`src/rtl/rtdf_feed_watchdog_if.sv`:
```
// Purpose: groups the watchdog's processor/controller-facing signals into one bundle.
// Latency: n/a (wiring only).
// Backpressure: none; all signals are level or single-cycle strobes.
interface rtdf_feed_watchdog_if #(
  parameter int TRIP_WIDTH = 8
);
  // Processor-side observations and manual control
  logic                  enable;
  logic                  proc_in_packet;
  logic                  rx_fifo_rd_req;
  logic                  force_flush;
  // Recovery controls and status
  logic                  halt;
  logic                  proc_reset;
  logic                  recovering;
  logic                  tripped;
  logic [TRIP_WIDTH-1:0] trip_count;

  // Side that observes the processor and consumes recovery controls
  modport master (
    output enable,
    output proc_in_packet,
    output rx_fifo_rd_req,
    output force_flush,
    input  halt,
    input  proc_reset,
    input  recovering,
    input  tripped,
    input  trip_count
  );

  // The watchdog itself
  modport slave (
    input  enable,
    input  proc_in_packet,
    input  rx_fifo_rd_req,
    input  force_flush,
    output halt,
    output proc_reset,
    output recovering,
    output tripped,
    output trip_count
  );
endinterface

```
`src/rtl/rtdf_feed_watchdog.sv`:
```
// Purpose: detects a mid-packet RX-FIFO read stall and sequences halt -> processor reset -> settle -> release.
// Latency: halt rises TIMEOUT_CYCLES idle cycles after arming, or one edge after force_flush; all outputs registered.
// Backpressure: none; inputs are ignored for the whole recovery, which only reset can abort.
module rtdf_feed_watchdog #(
  parameter int TIMEOUT_CYCLES = 65536,
  parameter int HALT_CYCLES    = 16,
  parameter int RESET_CYCLES   = 8,
  parameter int SETTLE_CYCLES  = 8,
  parameter int TRIP_WIDTH     = 8
) (
  input  logic                   clk,
  input  logic                   reset,
  rtdf_feed_watchdog_if.slave    wd
);

  // Idle timer only has to reach TIMEOUT_CYCLES-1: the trip fires on that count, so it never wraps.
  localparam int TMR_W  = (TIMEOUT_CYCLES > 2) ? $clog2(TIMEOUT_CYCLES) : 1;
  localparam int MAX_HR = (HALT_CYCLES > RESET_CYCLES) ? HALT_CYCLES : RESET_CYCLES;
  localparam int MAX_PH = (MAX_HR > SETTLE_CYCLES) ? MAX_HR : SETTLE_CYCLES;
  localparam int PH_W   = $clog2(MAX_PH) + 1;

  localparam logic [TMR_W-1:0] TMR_LAST    = TMR_W'(TIMEOUT_CYCLES - 1);
  localparam logic [PH_W-1:0]  HALT_LAST   = PH_W'(HALT_CYCLES - 1);
  localparam logic [PH_W-1:0]  RESET_LAST  = PH_W'(RESET_CYCLES - 1);
  localparam logic [PH_W-1:0]  SETTLE_LAST = PH_W'(SETTLE_CYCLES - 1);

  typedef enum logic [2:0] {
    ST_WATCH  = 3'd0,
    ST_ARMED  = 3'd1,
    ST_HALT   = 3'd2,
    ST_FLUSH  = 3'd3,
    ST_SETTLE = 3'd4
  } state_e;

  state_e                state_q, state_d;
  logic [TMR_W-1:0]      timer_q, timer_d;
  logic [PH_W-1:0]       phase_q, phase_d;
  logic                  halt_q, halt_d;
  logic                  proc_reset_q, proc_reset_d;
  logic                  recovering_q, recovering_d;
  logic                  tripped_q, tripped_d;
  logic [TRIP_WIDTH-1:0] trip_count_q, trip_count_d;
  logic                  start_rec;
  logic                  live;

  assign live = wd.enable & wd.proc_in_packet;

  // Next-state, idle timer, phase counter and registered-output decode
  always_comb begin
    state_d      = state_q;
    timer_d      = timer_q;
    phase_d      = phase_q;
    trip_count_d = trip_count_q;
    tripped_d    = 1'b0;
    start_rec    = 1'b0;

    case (state_q)
      ST_WATCH: begin
        timer_d = '0;
        if (wd.force_flush) begin
          start_rec = 1'b1;
        end else if (live) begin
          state_d = ST_ARMED;
        end
      end

      ST_ARMED: begin
        // Manual flush beats exit and activity; activity beats the terminal count.
        if (wd.force_flush) begin
          start_rec = 1'b1;
        end else if (!live) begin
          state_d = ST_WATCH;
          timer_d = '0;
        end else if (wd.rx_fifo_rd_req) begin
          timer_d = '0;
        end else if (timer_q == TMR_LAST) begin
          start_rec = 1'b1;
        end else begin
          timer_d = timer_q + TMR_W'(1);
        end
      end

      ST_HALT: begin
        if (phase_q == HALT_LAST) begin
          state_d = ST_FLUSH;
          phase_d = '0;
        end else begin
          phase_d = phase_q + PH_W'(1);
        end
      end

      ST_FLUSH: begin
        if (phase_q == RESET_LAST) begin
          state_d = ST_SETTLE;
          phase_d = '0;
        end else begin
          phase_d = phase_q + PH_W'(1);
        end
      end

      ST_SETTLE: begin
        if (phase_q == SETTLE_LAST) begin
          state_d = ST_WATCH;
          phase_d = '0;
        end else begin
          phase_d = phase_q + PH_W'(1);
        end
      end

      default: begin
        state_d = ST_WATCH;
        timer_d = '0;
        phase_d = '0;
      end
    endcase

    if (start_rec) begin
      state_d   = ST_HALT;
      timer_d   = '0;
      phase_d   = '0;
      tripped_d = 1'b1;
      if (trip_count_q != {TRIP_WIDTH{1'b1}}) begin
        trip_count_d = trip_count_q + TRIP_WIDTH'(1);
      end
    end

    // Outputs are decoded from the next state so they are flops aligned with the state register.
    halt_d       = (state_d == ST_HALT) || (state_d == ST_FLUSH) || (state_d == ST_SETTLE);
    recovering_d = halt_d;
    proc_reset_d = (state_d == ST_FLUSH);
  end

  // State, counters and outputs; synchronous reset returns everything to idle on the next edge
  always_ff @(posedge clk) begin
    if (reset) begin
      state_q      <= ST_WATCH;
      timer_q      <= '0;
      phase_q      <= '0;
      halt_q       <= 1'b0;
      proc_reset_q <= 1'b0;
      recovering_q <= 1'b0;
      tripped_q    <= 1'b0;
      trip_count_q <= '0;
    end else begin
      state_q      <= state_d;
      timer_q      <= timer_d;
      phase_q      <= phase_d;
      halt_q       <= halt_d;
      proc_reset_q <= proc_reset_d;
      recovering_q <= recovering_d;
      tripped_q    <= tripped_d;
      trip_count_q <= trip_count_d;
    end
  end

  assign wd.halt       = halt_q;
  assign wd.proc_reset = proc_reset_q;
  assign wd.recovering = recovering_q;
  assign wd.tripped    = tripped_q;
  assign wd.trip_count = trip_count_q;

endmodule
```
`src/flat_wrapper.sv`:
```
// flat-port wrapper written by rule: the top's interface ports become plain ports
module rtdf_feed_watchdog_flat 
#(
  parameter int TIMEOUT_CYCLES = 65536,
  parameter int HALT_CYCLES    = 16,
  parameter int RESET_CYCLES   = 8,
  parameter int SETTLE_CYCLES  = 8,
  parameter int TRIP_WIDTH     = 8
)
  (clk, reset, wd_enable, wd_proc_in_packet, wd_rx_fifo_rd_req, wd_force_flush, wd_halt, wd_proc_reset, wd_recovering, wd_tripped, wd_trip_count);
  rtdf_feed_watchdog_if #(.TRIP_WIDTH(TRIP_WIDTH)) wd_i ();
  input  logic clk;
  input  logic reset;
  input wire logic [$bits(wd_i.enable)-1:0] wd_enable;
  input wire logic [$bits(wd_i.proc_in_packet)-1:0] wd_proc_in_packet;
  input wire logic [$bits(wd_i.rx_fifo_rd_req)-1:0] wd_rx_fifo_rd_req;
  input wire logic [$bits(wd_i.force_flush)-1:0] wd_force_flush;
  output wire logic [$bits(wd_i.halt)-1:0] wd_halt;
  output wire logic [$bits(wd_i.proc_reset)-1:0] wd_proc_reset;
  output wire logic [$bits(wd_i.recovering)-1:0] wd_recovering;
  output wire logic [$bits(wd_i.tripped)-1:0] wd_tripped;
  output wire logic [$bits(wd_i.trip_count)-1:0] wd_trip_count;
  assign wd_i.enable = wd_enable;
  assign wd_i.proc_in_packet = wd_proc_in_packet;
  assign wd_i.rx_fifo_rd_req = wd_rx_fifo_rd_req;
  assign wd_i.force_flush = wd_force_flush;
  assign wd_halt = wd_i.halt;
  assign wd_proc_reset = wd_i.proc_reset;
  assign wd_recovering = wd_i.recovering;
  assign wd_tripped = wd_i.tripped;
  assign wd_trip_count = wd_i.trip_count;
  rtdf_feed_watchdog #(.TIMEOUT_CYCLES(TIMEOUT_CYCLES), .HALT_CYCLES(HALT_CYCLES), .RESET_CYCLES(RESET_CYCLES), .SETTLE_CYCLES(SETTLE_CYCLES), .TRIP_WIDTH(TRIP_WIDTH)) u_core (.clk(clk), .reset(reset), .wd(wd_i));
endmodule
```
`config.mk`:
```
export PLATFORM = ihp-sg13g2
export DESIGN_NAME = rtdf_feed_watchdog_flat
export DESIGN_NICKNAME = d
export VERILOG_FILES = /design/src/rtl/rtdf_feed_watchdog_if.sv /design/src/rtl/rtdf_feed_watchdog.sv /design/src/flat_wrapper.sv
export SDC_FILE = /design/constraint.sdc
export NUM_CORES = 1
export LEC_CHECK = 0
export BUFFER_PORTS_ARGS = -buffer_cell sg13g2_buf_2
export CORE_MARGIN = 18
export CORE_UTILIZATION = 40
export DETAILED_ROUTE_END_ITERATION = 12
export PLACE_DENSITY = 0.71
export SLEW_MARGIN = 20
export SYNTH_ARGS = -nofsm -noshare
export SYNTH_HDL_FRONTEND = slang
export SYNTH_SLANG_ARGS = --single-unit
```
`constraint.sdc`:
```
create_clock -name clk -period 1.2 [get_ports clk]
set_input_delay 0.24 -clock clk [delete_from_list [all_inputs] [get_ports clk]]
set_output_delay 0.24 -clock clk [all_outputs]
set_load 0.01 [all_outputs]
```
# Word level (Yosys, flattened, before mapping)
# Cells that the tools add are included.
totals:
  out_inout_bits: 12
  elab_cells: 58
  ff_bits: 35
  inputBits: 6
classes:
  n_mux: 24
  n_addsub: 3
  bitwise: 2
  n_reduce_logical: 9
  n_eq_ne: 13
ops:
  columns: ["op", "count"]
  rows:
  - ["16-bit 2-to-1 mux", 4]
  - ["16-bit one-hot mux with 2 select lines", 1]
  - ["3-bit 2-to-1 mux", 8]
  - ["16-bit by 1-bit adder with 16-bit output, second input constant", 1]
  - ["16-bit == test, second input constant", 1]
  - ["3-bit one-hot mux with 5 select lines", 1]
  - ["5-bit one-hot mux with 3 select lines", 1]
  - ["3-bit by 2-bit == test with 1-bit output, second input constant", 4]
  - ["5-bit 2-to-1 mux", 2]
  - ["8-bit by 1-bit adder with 8-bit output, second input constant", 1]
  - ["8-bit inequality test, second input constant", 1]
  - ["3-bit == test, second input constant", 2]
  - ["1-bit 2-to-1 mux", 6]
  - ["2-bit OR reduction", 3]
  - ["5-bit by 1-bit adder with 5-bit output, second input constant", 1]
  - ["5-bit by 3-bit == test with 1-bit output, second input constant", 1]
  - ["5-bit by 4-bit == test with 1-bit output, second input constant", 1]
  - ["4-bit inequality test, second input constant", 1]
  - ["3-bit by 1-bit == test with 1-bit output, second input constant", 1]
  - ["3-bit zero test", 1]
  - ["3-bit AND reduction", 1]
  - ["3-bit OR reduction", 1]
  - ["1-bit logical OR", 2]
  - ["2-bit inequality test, second input constant", 1]
  - ["4 further kinds", 4]

# Depth between registers and ports, before layout
# Gate-level depths: netlist (run 1).
logic_depth:
  word_depth: 10
  mapped_depth: 9
  mapped_depth_nobuf: 5

# Worst setup path after synthesis (run 1)
# No wires, ideal clock.
synth_timing:
  path_kind: "input -> register"
  from: "input wd_rx_fifo_rd_req"
  to: "register u_core.trip_count_q[2] (netlist: u_core.wd.trip_count[2])"
  stages: 7
  path_buffers: 2
  setup_ns: 0.122
  arrival_time_ns: 1.180
  slack_ns: -0.102
  required_ns: 1.078
  path_cell_list: "nand3b_1 -> buf_1 -> nor4_2 -> a21o_1 -> buf_8 -> and4_1 -> mux2_1"
synth_between:
  elab_chain_cells: 5
synth_rtl:
  columns: ["element", "line_no", "text"]
  rows:
  - ["from (decl)", "flat_wrapper.sv:16", "input wire logic [$bits(wd_i.rx_fifo_rd_req)-1:0] wd_rx_fifo_rd_req;"]
  - ["1-bit 2-to-1 mux", "rtdf_feed_watchdog.sv:74", "end else if (wd.rx_fifo_rd_req) begin"]
  - ["1-bit 2-to-1 mux", "rtdf_feed_watchdog.sv:71", "end else if (!live) begin"]
  - ["1-bit 2-to-1 mux", "rtdf_feed_watchdog.sv:69", "if (wd.force_flush) begin"]
  - ["1-bit one-hot mux with 2 select lines", "rtdf_feed_watchdog.sv:57", "case (state_q)"]
  - ["2-bit AND reduction (no line)", null, null]
  - ["to (signal assigned)", "rtdf_feed_watchdog.sv:152", "trip_count_q <= trip_count_d;"]
  - ["to (decl)", "rtdf_feed_watchdog.sv:42", "logic [TRIP_WIDTH-1:0] trip_count_q, trip_count_d;"]
# No other way between the ends.
# A chain may end at the register's enable or synchronous reset.

# Worst setup path in the final report (run 1)
layout_timing:
  from: "register u_core.state_q[0]"
  to: "register u_core.timer_q[0]"
layout_between:
  elab_chain_cells: 4
  word_cells_on_any_way: 13
  classes_between: "6 x eq/ne; 2 x mux; 1 x bitwise; 4 x reduce/logical"
layout_rtl:
  columns: ["element", "line_no", "text"]
  rows:
  - ["from (decl)", "rtdf_feed_watchdog.sv:35", "state_e state_q, state_d;"]
  - ["from (signal assigned)", "rtdf_feed_watchdog.sv:145", "state_q <= state_d;"]
  - ["3-bit by 2-bit == test with 1-bit output / 3-bit == test (equally long branches)", "rtdf_feed_watchdog.sv:57", null]
  - ["3-bit OR reduction (no line)", null, null]
  - ["1-bit inverter (no line)", null, null]
  - ["3-bit AND reduction (no line)", null, null]
  - ["to (signal assigned)", "rtdf_feed_watchdog.sv:146", "timer_q <= timer_d;"]
  - ["to (decl)", "rtdf_feed_watchdog.sv:36", "logic [TMR_W-1:0] timer_q, timer_d;"]
# Several ways; a longest one is shown, not always the timed one.

==> flow_summary.ini, run 1 <==
[run_status]
status = finished with violations
violations = setup timing

[critical_path]
arrival_ns = 1.36
r2r_setup_slack_ns = -0.05
crit_fanout = 6
cp-endpoint = u_core.timer_q[0]$_SDFFE_PP0P_
cp.required_ns = 1.31
rr_endpoint = u_core.timer_q[0]$_SDFFE_PP0P_
startpoint_type = flop
setup.worst_path.end_class = flop
regToRegStartpoint = u_core.state_q[0]$_SDFF_PP0_
crit_start = u_core.state_q[0]$_SDFF_PP0_
path_class = flop to flop
r2r_cells = 7

[floorplanning]
rows = 25
core_mm2 = 0.00921
die_area_mm2 = 0.0179
fp.dieW_um = 134
design.portCount = 18
tapCellCount = 0
fp.dieH_um = 134
initial_utilization = 0.415

[power]
pwr-share-clk = 0.239
leakage_uw = 0.278
comb_power_share = 0.100
pwr_density_cell_mw_per_mm2 = 479
total_power_uw = 2420
vdd.ir_drop.worst_v = 0.0192
netSwitchingFraction = 0.179
p_int_uw = 1990
p_seq_frac = 0.661
total_switching_power_uw = 433

[placed_design]
dp_hpwl_um = 5500
dpl_cell_area_mm2 = 0.00460
place.gp.congestion = 0.497
port_buffers = 17

[logic_synthesis]
yosysMostFrequentCell = dfrbpq_1
avgSynthCellArea_um2 = 15.7
synth-seq-area-share = 0.448
ys_top_cells_by_area = dfrbpq_1, a21oi_1, a21o_1
ys_seq_elements = 35
yosys.area.top_type = dfrbpq_1
syn_area_mm2 = 0.00382
ys_types = 31
yosysWarnings = 1
synth_common_cells = dfrbpq_1, a21oi_1, nand2_1, o21ai_1, a21o_1
synthCells = 243
netlist.area_leader.share = 0.448
synthFlopType = dfrbpq_1

[cells_and_area]
nets = 373
fillers = 541
antennaDiodeCount = 0
area_delta_synth_final_pct = 32.4
drive_above_1_share = 0.214
seqCellArea_mm2 = 0.00172
design_area_mm2 = 0.00507
multi_input_area_mm2 = 0.00200

[global_route]
gr-usage-all-layers = 0.0595
antenna_found_initial = 0
grt.overflow.total = 0
grt_pass1_wl_um = 12000
grt_pass1_vias = 2076
grt_start_max_net_pins = 9

[clock_network]
htreeDepth = 3
clkSinkCount = 35
cts_tree = done
cts.clk_slew.worst_paths_ns = 0.04
clkLatencyLatePin_ns = 0.23
cts_inserted_buffers = 9
clock_path_buffers = 2
root_buffer = buf_4

[sta]
fmax_ghz = 0.797
clock_skew_ns = 0.00544
slew_violations = 0
drv_fanout = 0
slew_headroom = 0.911
setup_viol = 20
worst_slew_pin_slew_ns = 0.224
fin_crit_ns = 1.25
hold_viol_final = 0
setup_ws_ns = -0.0550
rsz0062_at_grt = true
final.period_utilization = 1.05

[drt]
drtIter0Drc = 145
wl_per_cell_um = 20.0
antenna_left = 0
vias = 2129
viasPerCell = 5.75
drc_errors = 0
drt-total-wl_um = 7420
first_pass_iters = 4

[hold_path]
hold_depth = 3
hp-class = input pin to flop

[run]
maxCapViolCount = 0
==> power by group through the flow <==
stage	clock, uW	sequential (uW)	combinational [uW]
floorplan	0	1630	132
global placement	0	1620	192
detailed placement	0	1620	196
global route	654	1600	263
finish	579	1600	242
CTS	602	1600	211
==> repair_timing <==
item | CTS | global route
resized for setup | 17 | 29
hold buffers | 0 | 0
endpoints found under the setup margin | 28 | 33
pin swaps | 15 | 18
setup buffers | 8 | 4
==> layer usage <==
layer / track usage / routed length, um / vias up / share of wire
Metal2: 0.162 / 4160 / 939 / 0.56
Metal5: 0 / 0 / - / 0
Metal3: 0.0857 / 2950 / 58 / 0.40
Metal1: - / - / 1132 / -
Metal4: 0 / 308 / 0 / 0.042
==> through the flow <==
stage | hold WS, ns | setup TNS [ns] | setup WS [ns] | instances | util
2_1_floorplan | 0.268 | -0.180 | -0.0984 | 277 | -
3_3_place_gp | 0.310 | -3.18 | -0.157 | 346 | 0.500
3_5_place_dp | 0.317 | -3.50 | -0.169 | 346 | 0.500
4_1_cts | 0.269 | -0.660 | -0.0660 | 368 | 0.531
5_1_grt | 0.265 | -2.65 | -0.136 | 370 | 0.550
6_report | 0.276 | -0.555 | -0.0550 | 370 | 0.550
==> logic make-up (layout without fill, tap and decap cells) <==
group | count (synthesis) | in the layout | share of synthesized area
AND/OR/NAND/NOR | 105 | 105 | 0.271
AO/OA/AOI/OAI | 68 | 68 | 0.183
flip-flops | 35 | 35 | 0.448
buffers and inverters | 27 | 120 | 0.0636
multiplexers | 6 | 6 | 0.0285
other | 1 | 35 | 0.00190
XOR/XNOR | 1 | 1 | 0.00380
==> cell type report <==
type	instances	area share
multi-input cells	180	0.394
flip-flops and latches	35	0.339
repair buffers	95	0.173
tie cells	35	0.0501
clock buffers	9	0.0258
inverters	11	0.0118
clock inverters	5	0.00537
==> critical path, cell delays in order, from the launching register on <==
cell,delay (ns)
dfrbpq_1,0.23
inv_1,0.13
nor4_2,0.24
buf_1,0.12
a221oi_1,0.10
buf_4,0.14
mux2_1,0.13
nor2_1,0.05
==> worst min-delay path by stage <==
stage | start | to
after floorplan | u_core.timer_q[15]$_SDFFE_PP0P_ | u_core.timer_q[15]$_SDFFE_PP0P_
after global placement | u_core.wd.trip_count[3]$_SDFFE_PP0P_ | u_core.wd.trip_count[3]$_SDFFE_PP0P_
after detailed placement | u_core.wd.trip_count[3]$_SDFFE_PP0P_ | u_core.wd.trip_count[3]$_SDFFE_PP0P_
after CTS | reset | u_core.timer_q[11]$_SDFFE_PP0P_
after global routing | reset | u_core.timer_q[11]$_SDFFE_PP0P_
final | reset | u_core.timer_q[11]$_SDFFE_PP0P_
==> placed cells by master (no fill, tap or decap), types with 5 or more instances in the layout <==
| cell | synthesis | final |
|---|---|---|
| a21o_1 | 14 | 13 |
| a21oi_1 | 31 | 16 |
| a21oi_2 | 0 | 15 |
| a221oi_1 | 5 | 5 |
| and2_1 | 6 | 5 |
| buf_1 | 9 | 58 |
| buf_2 | 2 | 28 |
| buf_4 | 2 | 10 |
| buf_8 | 3 | 8 |
| dfrbpq_1 | 35 | 33 |
| inv_1 | 11 | 16 |
| mux2_1 | 6 | 6 |
| nand2_1 | 20 | 18 |
| nand3_1 | 7 | 7 |
| nand4_1 | 10 | 10 |
| nor2_1 | 13 | 10 |
| nor2b_1 | 5 | 5 |
| nor3_2 | 1 | 5 |
| nor4_1 | 11 | 11 |
| o21ai_1 | 15 | 15 |
| or2_1 | 6 | 6 |
| tiehi | 1 | 35 |
==> sequential cells by signal, indices dropped and copies added, names as in the netlist <==
name and cells:
u_core.wd.proc_reset 1, u_core.state_q 3, u_core.phase_q 5, u_core.wd.halt 1, u_core.wd.trip_count 8, u_core.wd.tripped 1, u_core.timer_q 16
Note: power is estimated with default switching activity, not from simulation.
==> run 2: changes to the inputs <==
CAP_MARGIN = 0   (was default)
CORE_ASPECT_RATIO = 0.7   (was default)
==> flow_summary.ini, run 2 (synthesis results as in run 1) <==
[run_status]
status = finished with violations
violations = setup timing

[clock_network]
cts_inserted_buffers = 9
cts_tree = done
clkSinkCount = 35
root_buffer = buf_4
clkLatencyLatePin_ns = 0.23
cts.clk_slew.worst_paths_ns = 0.04
clock_path_buffers = 2
htreeDepth = 3
holdBufCountCts = 0

[cells_and_area]
fin_util = 0.543
instances_no_fill = 376
final_cell_mix = buf_1, tiehi, buf_2, dfrbpq_1, a21oi_1
drive_above_1_share = 0.199
antennaDiodeCount = 0
nets = 379
final_common_cell = buf_1
largest_register_ffs = 16
area_delta_synth_final_pct = 31.0
regMostFlops = u_core.timer_q

[global_route]
gr-usage-all-layers = 0.0587
antenna_found_initial = 0
grt_pass1_wl_um = 12200
grt.overflow.total = 0
grt_start_max_net_pins = 9
grt_pass1_vias = 2098

[critical_path]
crit_start = u_core.timer_q[15]$_SDFFE_PP0P_
arrival_ns = 1.36
startpoint_type = flop
path_class = flop to flop
cp-endpoint = u_core.wd.trip_count[5]$_SDFFE_PP0P_
rr_endpoint = u_core.wd.trip_count[5]$_SDFFE_PP0P_
crit_fanout = 5
r2r_cells = 6
cp_slowest_cell = nor4_2
setup.worst_path.end_class = flop
worstPathCellList = nand4_1 > nor4_2 > a21o_1 > buf_2 > a21oi_1 > nor3_1
cp_slowest_stage_delay_ns = 0.25
crit_family = simple AND/OR/NAND/NOR gates
cp.depth = 6
path_buf_inv = 1
cp.required_ns = 1.29
regToRegStartpoint = u_core.timer_q[15]$_SDFFE_PP0P_
r2r_setup_slack_ns = -0.07

[drt]
route.metal4.wl_um = 134
drtIter0Drc = 123
antenna_left = 0
metal2_length_um = 4280
drt-total-wl_um = 7520
first_pass_iters = 4
wl_metal3_um = 3090
vias = 2105
viasPerCell = 5.60
wl_per_cell_um = 20.0
drc_errors = 0

[power]
leakage_uw = 0.281
pwr_density_cell_mw_per_mm2 = 479
total_power_uw = 2400
vdd.ir_drop.worst_v = 0.00653

[floorplanning]
tapCellCount = 0
rows = 21
fp.dieH_um = 118
die_area_mm2 = 0.0180
initial_utilization = 0.415
core_mm2 = 0.00922
design.portCount = 18
fp.dieW_um = 153

[sta]
slew_headroom = 0.916
final.period_utilization = 1.06
slew_violations = 0
fmax_ghz = 0.787
fin_crit_ns = 1.27
setup_viol = 21
worst_slew_pin_slew_ns = 0.212
drv_fanout = 0
rsz0062_at_grt = true
setup_ws_ns = -0.0707
hold_viol_final = 0
clock_skew_ns = 0.00557

[hold_path]
hp-class = input pin to flop

[placed_design]
dp_hpwl_um = 5650
port_buffers = 17
place.gp.congestion = 0.440
dp_cells = 346

[run]
maxCapViolCount = 0
[run 2: routing by layer]
metal | up-vias | track usage | part of all wire
Metal3 | 41 | 0.0916 | 0.41
Metal2 | 916 | 0.150 | 0.57
Metal4 | 3 | 0.000775 | 0.018
Metal5 | - | 0 | 0.0019
Metal1 | 1145 | - | -
[run 2: cell type report]
cell class | count | area (um2)
clock inverter | 5 | 27.2
clock buffer | 9 | 131
multi-input combinational | 180 | 1960
tie | 35 | 254
inverter | 11 | 61.7
timing repair buffer | 101 | 858
fill | 546 | 4210
sequential | 35 | 1720
[run 2: worst reg2reg max path, stage delays in order (launching register included)]
cell      delay, ns
dfrbpq_2       0.19
nand4_1        0.16
nor4_2         0.25
a21o_1         0.22
buf_2          0.13
a21oi_1        0.08
nor3_1         0.12
[run 2: per-stage QoR]
step / worst slack (ns) / hold WS [ns] / setup TNS, ns / cell area [um2]
detailed placement: -0.187 / 0.301 / -2.90 / 4590
floorplan: -0.0984 / 0.268 / -0.180 / 4110
CTS: -0.0310 / 0.176 / -0.121 / 4880
finish: -0.0707 / 0.199 / -0.662 / 5010
global placement: -0.132 / 0.286 / -2.56 / 4590
global route: -0.155 / 0.192 / -2.52 / 5010
[run 2: repair_timing]
item,CTS,global route
gates resized for setup,12,30
pin swaps,13,20
setup endpoints to repair,23,32
cloned,0,0
setup buffers,9,10
[run 2: worst min-delay path by stage]
stage / startpoint / slack (ns) / endpoint / depth (start not counted)
5_1_grt: reset / 0.19 / u_core.state_q[2]$_SDFF_PP0_ / 2
2_1_floorplan: u_core.timer_q[15]$_SDFFE_PP0P_ / 0.27 / u_core.timer_q[15]$_SDFFE_PP0P_ / 2
3_5_place_dp: u_core.timer_q[15]$_SDFFE_PP0P_ / 0.30 / u_core.timer_q[15]$_SDFFE_PP0P_ / 2
6_report: reset / 0.20 / u_core.state_q[2]$_SDFF_PP0_ / 2
4_1_cts: reset / 0.18 / u_core.state_q[2]$_SDFF_PP0_ / 2
3_3_place_gp: u_core.timer_q[15]$_SDFFE_PP0P_ / 0.29 / u_core.timer_q[15]$_SDFFE_PP0P_ / 2
[run 2: power by group]
group          switching, uW  internal (uW)
sequential              6.27           1600
clock                    282            287
combinational            134           94.8
